### config.mk
export PLATFORM = asap7
export DESIGN_NAME = mips32_debug_loader
export DESIGN_NICKNAME = d
export VERILOG_FILES = /design/src/rtl/mips32_dbg_pkg.sv /design/src/rtl/mips32_dbg_watchdog.sv /design/src/rtl/mips32_debug_loader.sv
export SDC_FILE = /design/constraint.sdc
export NUM_CORES = 1
export LEC_CHECK = 0
export ABC_CLOCK_PERIOD_IN_PS = 570
export BUFFER_PORTS_ARGS = -buffer_cell BUFx2_ASAP7_75t_R
export CAP_MARGIN = 20
export CORE_ASPECT_RATIO = 0.5
export CORE_UTILIZATION = 35
export CORNER = BC
export DETAILED_ROUTE_END_ITERATION = 12
export PLACE_DENSITY = 0.6
export SYNTH_ARGS = -nofsm -noshare
export SYNTH_HDL_FRONTEND = slang
export SYNTH_HIERARCHICAL = 1
export SYNTH_MINIMUM_KEEP_SIZE = 0
export SYNTH_SLANG_ARGS = --single-unit
### constraint.sdc
# times in ps, capacitances in fF
create_clock -name clk1 -period 570 [get_ports clk1]
set_clock_uncertainty 10 [all_clocks]
set_input_delay 57 -clock clk1 [delete_from_list [all_inputs] [get_ports clk1]]
set_output_delay 57 -clock clk1 [all_outputs]
set_load 1 [all_outputs]
### src/rtl/mips32_dbg_pkg.sv
// rtl/mips32_dbg_pkg.sv - shared encodings and state type for the MIPS32 debug loader
package mips32_dbg_pkg;

    localparam logic [1:0] CMD_WRITE = 2'b00;
    localparam logic [1:0] CMD_RUN   = 2'b01;
    localparam logic [1:0] CMD_DUMP  = 2'b10;
    localparam logic [1:0] CMD_NOP   = 2'b11;

    localparam logic [5:0] HLT_OPCODE = 6'h3f;

    typedef enum logic [2:0] {
        ST_IDLE,
        ST_WRITE,
        ST_INIT,
        ST_RUNNING,
        ST_RD_REQ,
        ST_RD_WAIT,
        ST_DUMP_OUT
    } state_t;

endpackage

### src/rtl/mips32_dbg_watchdog.sv
// rtl/mips32_dbg_watchdog.sv - run-length watchdog counter with clear/enable/expire
module mips32_dbg_watchdog #(
    parameter int WDOG_CYCLES = 1024,
    parameter int CW          = $clog2(WDOG_CYCLES + 1)
) (
    input  logic          clk1,
    input  logic          rst_n,
    input  logic          clear,
    input  logic          enable,
    output logic [CW-1:0] count,
    output logic          expire
);

    assign expire = enable && (count == CW'(WDOG_CYCLES - 1));

    // Saturates at the expiry value so a stuck enable can never wrap to zero.
    always_ff @(posedge clk1 or negedge rst_n) begin
        if (!rst_n) begin
            count <= '0;
        end else if (clear) begin
            count <= '0;
        end else if (enable && !expire) begin
            count <= count + 1'b1;
        end
    end

endmodule

### src/rtl/mips32_debug_loader.sv
// rtl/mips32_debug_loader.sv - host loader, run control and register dump engine for the MIPS32 core
module mips32_debug_loader
    import mips32_dbg_pkg::*;
#(
    parameter int ADDR_W      = 10,
    parameter int REG_AW      = 5,
    parameter int NUM_DUMP    = 6,
    parameter int WDOG_CYCLES = 1024
) (
    input  logic              clk1,
    input  logic              rst_n,
    input  logic              cmd_valid,
    output logic              cmd_ready,
    input  logic [1:0]        cmd_op,
    input  logic [ADDR_W-1:0] cmd_addr,
    input  logic [31:0]       cmd_data,
    output logic              mem_we,
    output logic [ADDR_W-1:0] mem_addr,
    output logic [31:0]       mem_wdata,
    output logic              proc_init,
    output logic              proc_en,
    input  logic              halted,
    output logic [REG_AW-1:0] reg_raddr,
    input  logic [31:0]       reg_rdata,
    output logic              dump_valid,
    input  logic              dump_ready,
    output logic [31:0]       dump_data,
    output logic [REG_AW-1:0] dump_idx,
    output logic              dump_last,
    output logic              busy,
    output logic              timeout
);

    localparam int              WCW      = $clog2(WDOG_CYCLES + 1);
    localparam logic [REG_AW-1:0] LAST_IDX = REG_AW'(NUM_DUMP - 1);

    state_t            state, state_nxt;
    logic [REG_AW-1:0] idx;
    logic [WCW-1:0]    wdog_count;
    logic              wdog_expire;
    logic              halt_seen;

    mips32_dbg_watchdog #(
        .WDOG_CYCLES (WDOG_CYCLES),
        .CW          (WCW)
    ) u_watchdog (
        .clk1   (clk1),
        .rst_n  (rst_n),
        .clear  (state == ST_INIT),
        .enable (state == ST_RUNNING),
        .count  (wdog_count),
        .expire (wdog_expire)
    );

    // A zero count marks the first RUNNING cycle, where HALTED may still be stale.
    assign halt_seen = halted && (wdog_count != '0);
    assign busy      = (state != ST_IDLE);
    assign reg_raddr = idx;

    always_ff @(posedge clk1 or negedge rst_n) begin
        if (!rst_n) state <= ST_IDLE;
        else        state <= state_nxt;
    end

    always_comb begin
        state_nxt  = state;
        cmd_ready  = 1'b0;
        mem_we     = 1'b0;
        proc_init  = 1'b0;
        proc_en    = 1'b0;
        dump_valid = 1'b0;
        case (state)
            ST_IDLE: begin
                cmd_ready = 1'b1;
                if (cmd_valid) begin
                    case (cmd_op)
                        CMD_WRITE: state_nxt = ST_WRITE;
                        CMD_RUN:   state_nxt = ST_INIT;
                        CMD_DUMP:  state_nxt = ST_RD_REQ;
                        default:   state_nxt = ST_IDLE;
                    endcase
                end
            end
            ST_WRITE: begin
                mem_we    = 1'b1;
                state_nxt = ST_IDLE;
            end
            ST_INIT: begin
                proc_init = 1'b1;
                state_nxt = ST_RUNNING;
            end
            ST_RUNNING: begin
                proc_en = 1'b1;
                if (halt_seen || wdog_expire) state_nxt = ST_RD_REQ;
            end
            ST_RD_REQ:  state_nxt = ST_RD_WAIT;
            ST_RD_WAIT: state_nxt = ST_DUMP_OUT;
            ST_DUMP_OUT: begin
                dump_valid = 1'b1;
                if (dump_ready) state_nxt = dump_last ? ST_IDLE : ST_RD_REQ;
            end
            default: state_nxt = ST_IDLE;
        endcase
    end

    always_ff @(posedge clk1 or negedge rst_n) begin
        if (!rst_n) begin
            mem_addr  <= '0;
            mem_wdata <= '0;
            idx       <= '0;
            dump_data <= '0;
            dump_idx  <= '0;
            dump_last <= 1'b0;
            timeout   <= 1'b0;
        end else begin
            case (state)
                ST_IDLE: begin
                    if (cmd_valid && cmd_op == CMD_WRITE) begin
                        mem_addr  <= cmd_addr;
                        mem_wdata <= cmd_data;
                    end
                    if (cmd_valid && cmd_op == CMD_DUMP) idx <= '0;
                end
                ST_INIT: timeout <= 1'b0;
                ST_RUNNING: begin
                    // Halt takes priority over a simultaneous watchdog expiry.
                    if (halt_seen) begin
                        idx <= '0;
                    end else if (wdog_expire) begin
                        idx     <= '0;
                        timeout <= 1'b1;
                    end
                end
                ST_RD_WAIT: begin
                    dump_data <= reg_rdata;
                    dump_idx  <= idx;
                    dump_last <= (idx == LAST_IDX);
                end
                ST_DUMP_OUT: begin
                    if (dump_ready && !dump_last) idx <= idx + 1'b1;
                end
                default: ;
            endcase
        end
    end

endmodule

==> impl_table.tex, run 1 <==
\begin{tabular}{lr}
\hline
Metric & Value \\
\hline
\multicolumn{2}{l}{\textbf{Outcome}} \\
Outcome & complete, no violations \\
\multicolumn{2}{l}{\textbf{Synth}} \\
Part of the Yosys area used for sequential elements & between 50\% and 60\% \\
Area fraction in compound gates after synthesis & between 15 and 20\% \\
Average footprint of a synthesized cell & between 0.1 and 0.15 µm² \\
Number of cells produced by synthesis & 495 \\
Yosys warning count & 33 \\
Post-synthesis cell area & between 60 and 70 µm² \\
Distinct cell type count of the synthesized netlist & 34 \\
Simple-gate portion of the synthesized area & 19.7\% \\
Combinational family with the most area after synthesis & simple AND/OR/NAND/NOR gates \\
Dominant synthesized flop cell & DFFASRHQNx1 \\
Synth Register Bits & 100 \\
Share of the synthesized netlist area taken by xor and xnor gates & 0\% \\
Async set-or-reset flop fraction in the synthesized netlist & 100\% \\
Post-synthesis adder-cell area fraction & 0\% \\
\multicolumn{2}{l}{\textbf{STA}} \\
Final hold violation count & 0 \\
Measured slew at the worst slew-check pin & $\sim$210 ps \\
Worst-case hold slack & 4.51 ps \\
Setup tns final & 0 ps \\
Max Slew Vio Count & 0 \\
Max frequency & roughly 3300 MHz \\
Headroom to the max-slew limit & between 30 and 40\% \\
Setup repair after global routing missed its margin & no \\
Tcrit/Tclk final & roughly 53\% \\
Final Worst Setup Slack & 266 ps \\
Post-layout min period & roughly 300 ps \\
Final setup violation count & 0 \\
\multicolumn{2}{l}{\textbf{Floorplan}} \\
Die Height & 12.0 µm \\
Die Wd & about 22 µm \\
Cell row count & 36 \\
Floorplan core area & approximately 190 µm² \\
Ports placed on the boundary & 173 \\
Starting Density & a little over a third \\
Die area & 263 µm² \\
\multicolumn{2}{l}{\textbf{Finish}} \\
Highest-count cells in the layout ignoring fill and taps & BUFx2, INVx1, DFFASRHQNx1, TIEHIx1, AO21x1 \\
Number of nets at the end of the flow & 838 \\
Final cell area excluding filler cells & slightly below 90 µm² \\
Leading cell type in the layout, fill and taps excluded & BUFx2 \\
Number of antenna diodes & 0 \\
Share of final-layout standard cells stronger than drive strength 1 & a little over a third \\
Layout overhead on the synthesized area & 27.7\% \\
\multicolumn{2}{l}{\textbf{Critical path}} \\
Data required time at the worst endpoint & 596 ps \\
Worst stage delay on the critical path & between 70 and 80 ps \\
Worst-path cell with the longest stage delay & DFFASRHQNx1 \\
Endpoint kind of the worst setup timing path & register \\
Type of origin of the critical path & register \\
Critical path cell sequence & NOR2x1 > AND2x2 > INVx1 > NOR2x1 > AND2x2 > OR4x1 > OA211x2 > OAI21x1 > AO221x1 \\
Origin of the worst setup path & state[0] \\
Number of cell instances on the worst register-to-register path & 9 \\
Reg-to-reg setup timing slack & $\sim$270 ps \\
Worst setup path end & reg\_raddr[1] \\
Critical path buffers and inverters & 1 \\
Reg2Reg Capture Point & reg\_raddr[1] \\
Largest delay share family, worst path & simple AND/OR/NAND/NOR gates \\
CP Depth & 9 \\
Peak fanout along the critical path & 13 \\
Type of the setup path with the least slack & register to register \\
Startpoint of the most critical register-to-register path & state[0] \\
Worst EP arrival & $\sim$330 ps \\
\multicolumn{2}{l}{\textbf{Power}} \\
Leakage power summed over all cells & between 40 and 50 nW \\
Total power draw & between 0.001 and 0.0015 W \\
Pwr dens & $\sim$14000 mW/mm² \\
Peak supply drop & 3.13 mV \\
\multicolumn{2}{l}{\textbf{Detailed routing}} \\
Detail-routed via count per cell & between 6 and 7 \\
Wire length on M2 & $\sim$580 µm \\
Count of TritonRoute iterations in the first routing pass & 4 \\
Count of vias placed by the detailed router & $\sim$5200 \\
Routed wire length per instance & approximately 1.8 µm \\
DR WL M3 & between 600 and 700 µm \\
Drt first-iter violations & approximately 140 \\
ANT nets after route & 0 \\
Total detailed-routing wirelength & approximately 1500 µm \\
Detail Route M4 WL & roughly 120 µm \\
\# DRC & 0 \\
\multicolumn{2}{l}{\textbf{Placement}} \\
Post-Place Cell Area & about 87 µm² \\
I/O Buffers & approximately 170 \\
Routability Congestion & between 0.5 and 0.6 \\
Setup slack after placement & approximately 270 ps \\
HPWL after detailed placement & 1110 µm \\
\multicolumn{2}{l}{\textbf{Clock tree}} \\
Number of H-tree levels & 3 \\
Number of buffers created by CTS & 9 \\
Quantity of hold-fixing buffers added after cts & 0 \\
CTS clock-pin slew for the worst setup and hold paths & approximately 23 ps \\
Setup Fix Bufs, Post-CTS & 0 \\
Count of instances resized after the clock tree is built & 0 \\
Number of clock sinks & 100 \\
Buffers from clock root to sink, at most & 2 \\
Worst-skew pair later-pin latency & 50 ps \\
TritonCTS clock tree & done \\
Root buffer cell & BUFx4 \\
\multicolumn{2}{l}{\textbf{Global routing}} \\
GRT Overall Usage & 7.09\% \\
Overflow after GRT & 0 \\
Pin count of the biggest net entering global routing & just over 100 \\
Wire length of the first global-routing pass & around 2400 µm \\
Vias in the first global route & 4769 \\
\multicolumn{2}{l}{\textbf{Worst hold path}} \\
Class of the tightest hold or removal check & primary input to async pin \\
\multicolumn{2}{l}{\textbf{Job}} \\
Count of max-cap constraint violations & 0 \\
\hline
\end{tabular}
[power by group]
group / total, W / switching, W / internal, W
clock network: 0.000174 / 0.0000939 / 0.0000797
registers: 0.000498 / 0.0000781 / 0.000420
logic: 0.000549 / 0.000246 / 0.000304
[kinds of logic (layout without fill, tap and decap cells)]
group / after synthesis / in the layout
buffers and inverters: 133 / 302
AO/OA/AOI/OAI: 111 / 111
AND/OR/NAND/NOR: 149 / 149
flip-flops: 100 / 100
other: 2 / 100
[cells in the mapped netlist, types with 2 or more instances]
master | instances | share of area, %
TIEHIx1 | 2 | 0.13
OR4x1 | 10 | 1.5
AO21x2 | 12 | 1.8
AND2x2 | 38 | 4.8
INVx1 | 110 | 6.9
BUFx2 | 10 | 1.0
AND3x1 | 14 | 1.8
AO21x1 | 76 | 9.5
AO221x1 | 2 | 0.42
NOR2x1 | 53 | 6.7
AND5x1 | 4 | 0.67
OR2x2 | 4 | 0.50
DFFASRHQNx1 | 100 | 54
BUFx12f | 2 | 0.75
NAND2x1 | 8 | 1.0
AND4x1 | 5 | 0.73
OA21x2 | 9 | 1.3
OR3x1 | 6 | 0.75
OA211x2 | 6 | 1.0
BUFx6f | 4 | 0.84
BUFx3 | 6 | 0.75
OAI21x1 | 2 | 0.33
[how the worst min path moves through the flow]
stage | from | endpoint | slack, ps | cells past startpoint
after global placement | timeout | timeout | 30 | 1
after CTS | cmd_data[17] | mem_wdata[17] | 5 | 2
after global routing | cmd_data[12] | mem_wdata[12] | 3 | 2
after floorplan | timeout | timeout | 28 | 1
after detailed placement | timeout | timeout | 30 | 1
final | rst_n | dump_idx[2] | 5 | 2
[cell type report]
type                            instances  area, µm²
Tie cell                              100       4.37
Clock inverter                          3      0.496
Clock buffer                           13       1.69
Tap cell                               72       2.10
Inverter                              111       4.87
Sequential cell                       100       37.9
Multi-Input combinational cell        260       24.4
Timing Repair Buffer                  175       13.1
Fill cell                            1074        104
[through the flow]
stage	cells	util (%)
after global routing	834	46.1
after CTS	834	46.1
after global placement	817	44.8
after detailed placement	818	44.9
after floorplan	593	-
final	834	46.1
[flip-flops by register name, summed over array words and instances (netlist names)]
name,flops
dump_data,32
dump_idx,5
dump_last,1
mem_addr,10
mem_wdata,32
reg_raddr,5
state,3
timeout,1
u_watchdog/count,11
[worst register-to-register path, delay by kind of cell, from the launching register on]
| kind | cells | stage delay (ps) |
|---|---|---|
| AO/OA/AOI/OAI | 3 | 67 |
| flip-flops | 1 | 74 |
| AND/OR/NAND/NOR | 5 | 122 |
| buffers and inverters | 1 | 18 |
[per-layer routing]
layer / global-route usage [%] / vias up / part of all wire, %
M1: - / 1977 / -
M5: 3.96 / 2 / 8.9
M2: 15.6 / 2811 / 38
M7: 0 / - / 0
M6: 0 / 0 / 0
M4: 2.62 / 151 / 7.9
M3: 13.0 / 306 / 46
Power figures use the tool's default switching activity.
==> run 2: changes to the inputs <==
--- a/config.mk
+++ b/config.mk
@@ -5,7 +5,8 @@
 export SDC_FILE = /design/constraint.sdc
 export NUM_CORES = 1
 export LEC_CHECK = 0
-export ABC_CLOCK_PERIOD_IN_PS = 570
+export ABC_AREA = 1
+export ABC_CLOCK_PERIOD_IN_PS = 290
 export BUFFER_PORTS_ARGS = -buffer_cell BUFx2_ASAP7_75t_R
 export CAP_MARGIN = 20
 export CORE_ASPECT_RATIO = 0.5
==> constraint.sdc (replaced) <==
# times in ps, capacitances in fF
create_clock -name clk1 -period 290 [get_ports clk1]
set_clock_uncertainty 10 [all_clocks]
set_input_delay 29 -clock clk1 [delete_from_list [all_inputs] [get_ports clk1]]
set_output_delay 29 -clock clk1 [all_outputs]
set_load 1 [all_outputs]
==> impl_table.tex, run 2 <==
\begin{tabular}{lr}
\hline
Metric & Value \\
\hline
\multicolumn{2}{l}{\textbf{Synth}} \\
Yosys warning count & 33 (unchanged) \\
Synth Register Bits & 100 (unchanged) \\
Most area-consuming cells after synthesis & DFFASRHQNx1, INVx1, AND3x1, AO21x2, NOR2x1 \\
Post-synthesis cell area & 75.0 µm² (+7.6\%) \\
Distinct cell type count of the synthesized netlist & 29 (-15\%) \\
Average footprint of a synthesized cell & 0.138 µm² (-2.3\%) \\
Dominant cell type by area after synthesis & DFFASRHQNx1 \\
Area share of the largest cell type after synthesis & 50.6\% (-3.9 points) \\
Count leader, synth & INVx1 \\
Async set-or-reset flop fraction in the synthesized netlist & 100\% (unchanged) \\
Dominant synthesized flop cell & DFFASRHQNx1 \\
Part of the Yosys area used for sequential elements & 50.6\% (-3.9 points) \\
Number of cells produced by synthesis & 545 (+10\%) \\
Top cell types by occurrence after synthesis & INVx1, DFFASRHQNx1, AND3x1 \\
\multicolumn{2}{l}{\textbf{Detailed routing}} \\
Count of TritonRoute iterations in the first routing pass & 4 (unchanged) \\
ANT nets after route & 0 (unchanged) \\
Drt first-iter violations & 133 (-7.0\%) \\
Detail-routed via count per cell & 5.98 (-4.9\%) \\
\# DRC & 0 (unchanged) \\
Count of vias placed by the detailed router & 6096 (+16\%) \\
Total detailed-routing wirelength & 1770 µm (+15\%) \\
Routed wire length per instance & 1.74 µm (-5.7\%) \\
\multicolumn{2}{l}{\textbf{Worst hold path}} \\
Source of the worst hold timing path & cmd\_data[12] \\
Class of the tightest hold or removal check & primary input to register \\
\multicolumn{2}{l}{\textbf{Power}} \\
Pwr dens & 22300 mW/mm² (+62\%) \\
Peak supply drop & 6.13 mV (+96\%) \\
Leakage power summed over all cells & 49.7 nW (+21\%) \\
\multicolumn{2}{l}{\textbf{STA}} \\
Measured slew at the worst slew-check pin & 126 ps (-79.2 ps) \\
Setup tns final & 0 ps (unchanged) \\
Final setup violation count & 0 (unchanged) \\
Headroom to the max-slew limit & 60.6\% (+25 points) \\
Max Slew Vio Count & 0 (unchanged) \\
Final hold violation count & 0 (unchanged) \\
Setup repair after global routing missed its margin & no \\
Worst-case hold slack & 2.84 ps (-1.66 ps) \\
Tcrit/Tclk final & 88.9\% (+36 points) \\
Max frequency & 3880 MHz (+18\%) \\
Post-layout min period & 258 ps (-46.5 ps) \\
\multicolumn{2}{l}{\textbf{Finish}} \\
Share of final-layout standard cells stronger than drive strength 1 & 44.4\% (+9.1 points) \\
Final cell area excluding filler cells & 104 µm² (+17\%) \\
Layout overhead on the synthesized area & 38.5\% \\
Highest-count cells in the layout ignoring fill and taps & BUFx2, INVx1, DFFASRHQNx1, TIEHIx1, AND3x1 \\
Registers with the most flip-flops & dump\_data (32), mem\_wdata (32), u\_watchdog/count (11) \\
Leading cell type in the layout, fill and taps excluded & BUFx2 \\
Number of nets at the end of the flow & 1020 (+22\%) \\
Number of antenna diodes & 0 (unchanged) \\
Number of standard cells in the layout, taps in and fillers out & 1019 (+22\%) \\
\multicolumn{2}{l}{\textbf{Critical path}} \\
Endpoint kind of the worst setup timing path & register \\
Type of the setup path with the least slack & register to register \\
Reg-to-reg setup timing slack & 32 ps (-233 ps) \\
Origin of the worst setup path & state[1] \\
Type of origin of the critical path & register \\
Data required time at the worst endpoint & 318 ps (-278 ps) \\
Worst EP arrival & 286 ps (-45 ps) \\
Startpoint of the most critical register-to-register path & state[1] \\
Peak fanout along the critical path & 7 (-6) \\
\multicolumn{2}{l}{\textbf{Floorplan}} \\
Die Wd & 22.7 µm (+3.4\%) \\
Starting Density & 35.4\% (-0.64 points) \\
Die Height & 12.3 µm (+3.1\%) \\
Cell row count & 38 (+5.6\%) \\
Ports placed on the boundary & 173 (unchanged) \\
Floorplan core area & 212 µm² (+9.6\%) \\
Die area & 280 µm² (+6.6\%) \\
\multicolumn{2}{l}{\textbf{Global routing}} \\
Overflow after GRT & 0 (unchanged) \\
Vias in the first global route & 6058 (+27\%) \\
GRT Overall Usage & 7.76\% (+0.68 points) \\
Wire length of the first global-routing pass & 2810 µm (+16\%) \\
Pin count of the biggest net entering global routing & 44 (-56\%) \\
\multicolumn{2}{l}{\textbf{Clock tree}} \\
Worst-skew pair later-pin latency & 50 ps (about the same) \\
Number of clock sinks & 100 (unchanged) \\
CTS clock-pin slew for the worst setup and hold paths & 23 ps (about the same) \\
Quantity of hold-fixing buffers added after cts & 112 (+112) \\
Buffers from clock root to sink, at most & 2 (unchanged) \\
Number of buffers created by CTS & 9 (unchanged) \\
Root buffer cell & BUFx4 \\
TritonCTS clock tree & done \\
Number of H-tree levels & 3 (unchanged) \\
Setup Fix Bufs, Post-CTS & 0 (unchanged) \\
Count of instances resized after the clock tree is built & 0 (unchanged) \\
\multicolumn{2}{l}{\textbf{Placement}} \\
Routability Congestion & 0.548 (-0.54\%) \\
HPWL after detailed placement & 1250 µm (+13\%) \\
I/O Buffers & 172 (unchanged) \\
Placed insts & 878 (+7.3\%) \\
Post-Place Cell Area & 93.0 µm² (+7.2\%) \\
\multicolumn{2}{l}{\textbf{Outcome}} \\
Outcome & complete, no violations \\
\multicolumn{2}{l}{\textbf{Job}} \\
Count of max-cap constraint violations & 0 (unchanged) \\
\hline
\end{tabular}
-- run 2: cell types whose count changed in the layout (fill, tap and decap cells not counted), moves of 17 or more --
cell     delta
AO21x1     -35
BUFx2     +125
NAND2x1    +21
OAI21x1    +17
AO21x2     +28
AND3x1     +34
-- run 2: final timing paths --
| kind | end | cells past startpoint |
|---|---|---|
| worst max register to register | reg_raddr[0] | 12 |
| max in group asynchronous | mem_wdata[26] | 4 |
| worst max-delay path | reg_raddr[0] | 12 |
| worst min register to register | dump_idx[3] | 1 |
| min in group asynchronous | mem_addr[3] | 3 |
| worst min-delay path | mem_wdata[12] | 4 |
-- run 2: worst max-delay path, cell delays in order, from the launching register on --
cell,delay [ps]
DFFASRHQNx1,47
NOR2x1,15
NAND2x1,12
INVx1,19
NAND2x1,14
NOR2x1,15
INVx2,12
NOR2x1,14
NOR2x1,11
OAI21x1,27
INVx2,25
OAI21x1,11
NAND2x1,11
-- run 2: area by class of cell --
cell class / count / area, µm²
multi-input cells: 298 / 29.4
fillers: 1141 / 108
well taps: 76 / 2.22
clock buffers: 10 / 1.15
flip-flops and latches: 100 / 37.9
clock inverters: 5 / 0.423
tie cells: 100 / 4.37
inverters: 121 / 5.42
repair buffers: 309 / 22.9
-- run 2: cell families after synthesis --
logic type                synth area share [%]
and+or+nand+nor                           23.0
buffers and inverters                     10.1
AOI/OAI and AO/OA                         15.9
DFF                                       50.6
other                                    0.117
xor gates and xnor gates                 0.214
-- run 2: where the power goes --
part | switching, W | internal [W] | total [W] | leakage [nW]
sequential | 0.0000723 | 0.000745 | 0.000817 | 11.0
clock | 0.000181 | 0.000109 | 0.000290 | 1.22
combinational | 0.000613 | 0.000595 | 0.00121 | 37.5
total | 0.000866 | 0.00145 | 0.00232 | 49.7
-- run 2: metal layers --
| layer | share of wire, % | track usage, % | wire, µm |
|---|---|---|---|
| M6 | 0 | 0 | 0 |
| M2 | 36 | 16.2 | 641 |
| M7 | 0 | 0 | 0 |
| M4 | 6.8 | 2.19 | 121 |
| M3 | 50 | 16.6 | 879 |
| M5 | 7.1 | 2.87 | 125 |
-- run 2: through the flow --
stage          worst slack, ps  utilization, %  power [W]
3_5_place_dp              34.7            44.0    0.00201
2_1_floorplan             15.3               -    0.00166
3_3_place_gp              37.9            44.0    0.00200
4_1_cts                   32.7            48.6    0.00233
6_report                  32.1            49.0    0.00232
5_1_grt                   20.3            49.0    0.00241
==> run 3: changes to the inputs <==
--- a/config.mk
+++ b/config.mk
@@ -7,15 +7,16 @@
 export LEC_CHECK = 0
 export ABC_AREA = 1
 export ABC_CLOCK_PERIOD_IN_PS = 290
-export BUFFER_PORTS_ARGS = -buffer_cell BUFx2_ASAP7_75t_R
 export CAP_MARGIN = 20
 export CORE_ASPECT_RATIO = 0.5
 export CORE_UTILIZATION = 35
 export CORNER = BC
 export DETAILED_ROUTE_END_ITERATION = 12
-export PLACE_DENSITY = 0.6
+export DONT_BUFFER_PORTS = 1
+export PLACE_DENSITY = 0.52
 export SYNTH_ARGS = -nofsm -noshare
 export SYNTH_HDL_FRONTEND = slang
 export SYNTH_HIERARCHICAL = 1
 export SYNTH_MINIMUM_KEEP_SIZE = 0
 export SYNTH_SLANG_ARGS = --single-unit
+export TNS_END_PERCENT = 5
==> impl_table.tex, run 3 (synthesized netlist as in run 2, its figures left out) <==
\begin{tabular}{lr}
\hline
Metric & Value \\
\hline
\multicolumn{2}{l}{\textbf{Floorplan}} \\
Die area & 280 µm² (unchanged) \\
Starting Density & 35.4\% (unchanged) \\
Floorplan core area & 212 µm² (unchanged) \\
Die Height & 12.3 µm (unchanged) \\
Cell row count & 38 (unchanged) \\
Ports placed on the boundary & 173 (unchanged) \\
Die Wd & 22.7 µm (unchanged) \\
\multicolumn{2}{l}{\textbf{Power}} \\
Total power draw & 0.00234 W (+1.2\%) \\
Peak supply drop & 6.54 mV (+6.8\%) \\
Leakage power summed over all cells & 48.5 nW (-2.4\%) \\
Pwr dens & 23300 mW/mm² (+4.4\%) \\
\multicolumn{2}{l}{\textbf{Critical path}} \\
Type of the setup path with the least slack & register to register \\
Startpoint of the most critical register-to-register path & state[2] \\
Worst EP arrival & 299 ps (+13 ps) \\
Peak fanout along the critical path & 43 (+36) \\
Data required time at the worst endpoint & 317 ps (about the same) \\
Endpoint kind of the worst setup timing path & register \\
Reg-to-reg setup timing slack & 18 ps (-14 ps) \\
Reg2Reg Capture Point & mem\_wdata[2] \\
Type of origin of the critical path & register \\
Number of cell instances on the worst register-to-register path & 10 (-2) \\
\multicolumn{2}{l}{\textbf{STA}} \\
Tcrit/Tclk final & 93.7\% (+4.8 points) \\
Max Slew Vio Count & 0 (unchanged) \\
Measured slew at the worst slew-check pin & 197 ps (+70.8 ps) \\
Final hold violation count & 0 (unchanged) \\
Final setup violation count & 0 (unchanged) \\
Setup tns final & 0 ps (unchanged) \\
Headroom to the max-slew limit & 38.5\% (-22 points) \\
Max frequency & 3680 MHz (-5.1\%) \\
Worst-case hold slack & 2.94 ps (+0.0941 ps) \\
Setup repair after global routing missed its margin & no \\
Post-layout min period & 272 ps (+13.8 ps) \\
\multicolumn{2}{l}{\textbf{Clock tree}} \\
Setup Fix Bufs, Post-CTS & 0 (unchanged) \\
TritonCTS clock tree & done \\
CTS clock-pin slew for the worst setup and hold paths & 23 ps (about the same) \\
Root buffer cell & BUFx4 \\
Quantity of hold-fixing buffers added after cts & 147 (+31\%) \\
Number of H-tree levels & 3 (unchanged) \\
Number of clock sinks & 100 (unchanged) \\
Buffers from clock root to sink, at most & 2 (unchanged) \\
Worst-skew pair later-pin latency & 50 ps (about the same) \\
Number of buffers created by CTS & 9 (unchanged) \\
\multicolumn{2}{l}{\textbf{Detailed routing}} \\
Drt first-iter violations & 112 (-16\%) \\
Count of TritonRoute iterations in the first routing pass & 4 (unchanged) \\
ANT nets after route & 0 (unchanged) \\
\# DRC & 0 (unchanged) \\
Detail-routed via count per cell & 6.08 (+1.6\%) \\
Total detailed-routing wirelength & 1790 µm (+1.4\%) \\
Routed wire length per instance & 1.84 µm (+6.0\%) \\
Count of vias placed by the detailed router & 5924 (-2.8\%) \\
\multicolumn{2}{l}{\textbf{Finish}} \\
Layout overhead on the synthesized area & 34.2\% \\
Leading cell type in the layout, fill and taps excluded & BUFx2 \\
Share of final-layout standard cells stronger than drive strength 1 & 41.7\% (-2.7 points) \\
Number of nets at the end of the flow & 976 (-4.3\%) \\
Filler cell count & 1110 (-2.7\%) \\
Number of antenna diodes & 0 (unchanged) \\
Final cell area excluding filler cells & 101 µm² (-3.1\%) \\
Highest-count cells in the layout ignoring fill and taps & BUFx2, INVx1, DFFASRHQNx1, TIEHIx1, AND3x1 \\
Registers with the most flip-flops & dump\_data (32), mem\_wdata (32), u\_watchdog/count (11) \\
\multicolumn{2}{l}{\textbf{Outcome}} \\
Outcome & complete, no violations \\
\multicolumn{2}{l}{\textbf{Global routing}} \\
Overflow after GRT & 0 (unchanged) \\
Pin count of the biggest net entering global routing & 59 (+34\%) \\
Wire length of the first global-routing pass & 2690 µm (-4.2\%) \\
GRT Overall Usage & 7.61\% (-0.15 points) \\
Vias in the first global route & 5312 (-12\%) \\
\multicolumn{2}{l}{\textbf{Job}} \\
Count of max-cap constraint violations & 0 (unchanged) \\
\multicolumn{2}{l}{\textbf{Placement}} \\
Post-Place Cell Area & 80.1 µm² (-14\%) \\
Routability Congestion & 0.535 (-2.3\%) \\
HPWL after detailed placement & 1180 µm (-5.9\%) \\
I/O Buffers & 0 (-100\%) \\
\multicolumn{2}{l}{\textbf{Worst hold path}} \\
Source of the worst hold timing path & cmd\_valid \\
Hold EP & mem\_wdata[15] \\
Class of the tightest hold or removal check & primary input to register \\
Hold Crit Depth & 4 (unchanged) \\
\hline
\end{tabular}
## run 3: cell types whose count changed in the layout (fill, tap and decap cells not counted), sizes merged
cell,before,now
BUF,319,276
INV,126,125
## run 3: power by group
group / internal, W / switching (W)
registers: 0.000746 / 0.0000716
clock network: 0.000124 / 0.000185
logic: 0.000600 / 0.000616
## run 3: worst max path at each step
| stage | cells after the start | to | from |
|---|---|---|---|
| after CTS | 10 | mem_wdata[8] | state[2] |
| after detailed placement | 12 | reg_raddr[2] | state[1] |
| after global routing | 10 | mem_addr[7] | state[2] |
| after global placement | 12 | reg_raddr[2] | state[1] |
| after floorplan | 13 | reg_raddr[0] | state[1] |
| final | 10 | mem_wdata[2] | state[2] |
## run 3: layer usage
metal	up-vias	track usage, %	routed length [µm]
M1	2274	-	-
M2	3183	15.4	629
M3	321	15.7	886
M4	146	3.30	152
M5	0	3.00	125
M6	0	0	0
M7	-	0	0
## run 3: worst max-delay path: stages (launching register included)
cell         delay [ps]
DFFASRHQNx1          47
BUFx3                26
INVx4                11
NOR2x2               20
NAND2x2              12
NOR2x2               11
BUFx3                40
AND3x1               28
BUFx2                13
AO21x2               11
BUFx2                12
## run 3: layout make-up
class	count	area, µm²	area share (%)
clock inverter	4	0.379	0.377
timing repair buffer	265	19.6	19.5
tie	100	4.37	4.35
clock buffer	11	1.33	1.32
inverter	121	5.42	5.39
sequential	100	37.9	37.7
tap	76	2.22	2.20
multi-input combinational	298	29.4	29.2
## run 3: through the flow
stage	worst slack (ps)	std cells	util [%]
floorplan	15.3	643	-
global placement	32.5	704	37.9
detailed placement	30.5	704	37.9
CTS	24.5	866	43.8
global route	7.82	975	47.5
finish	18.3	975	47.5
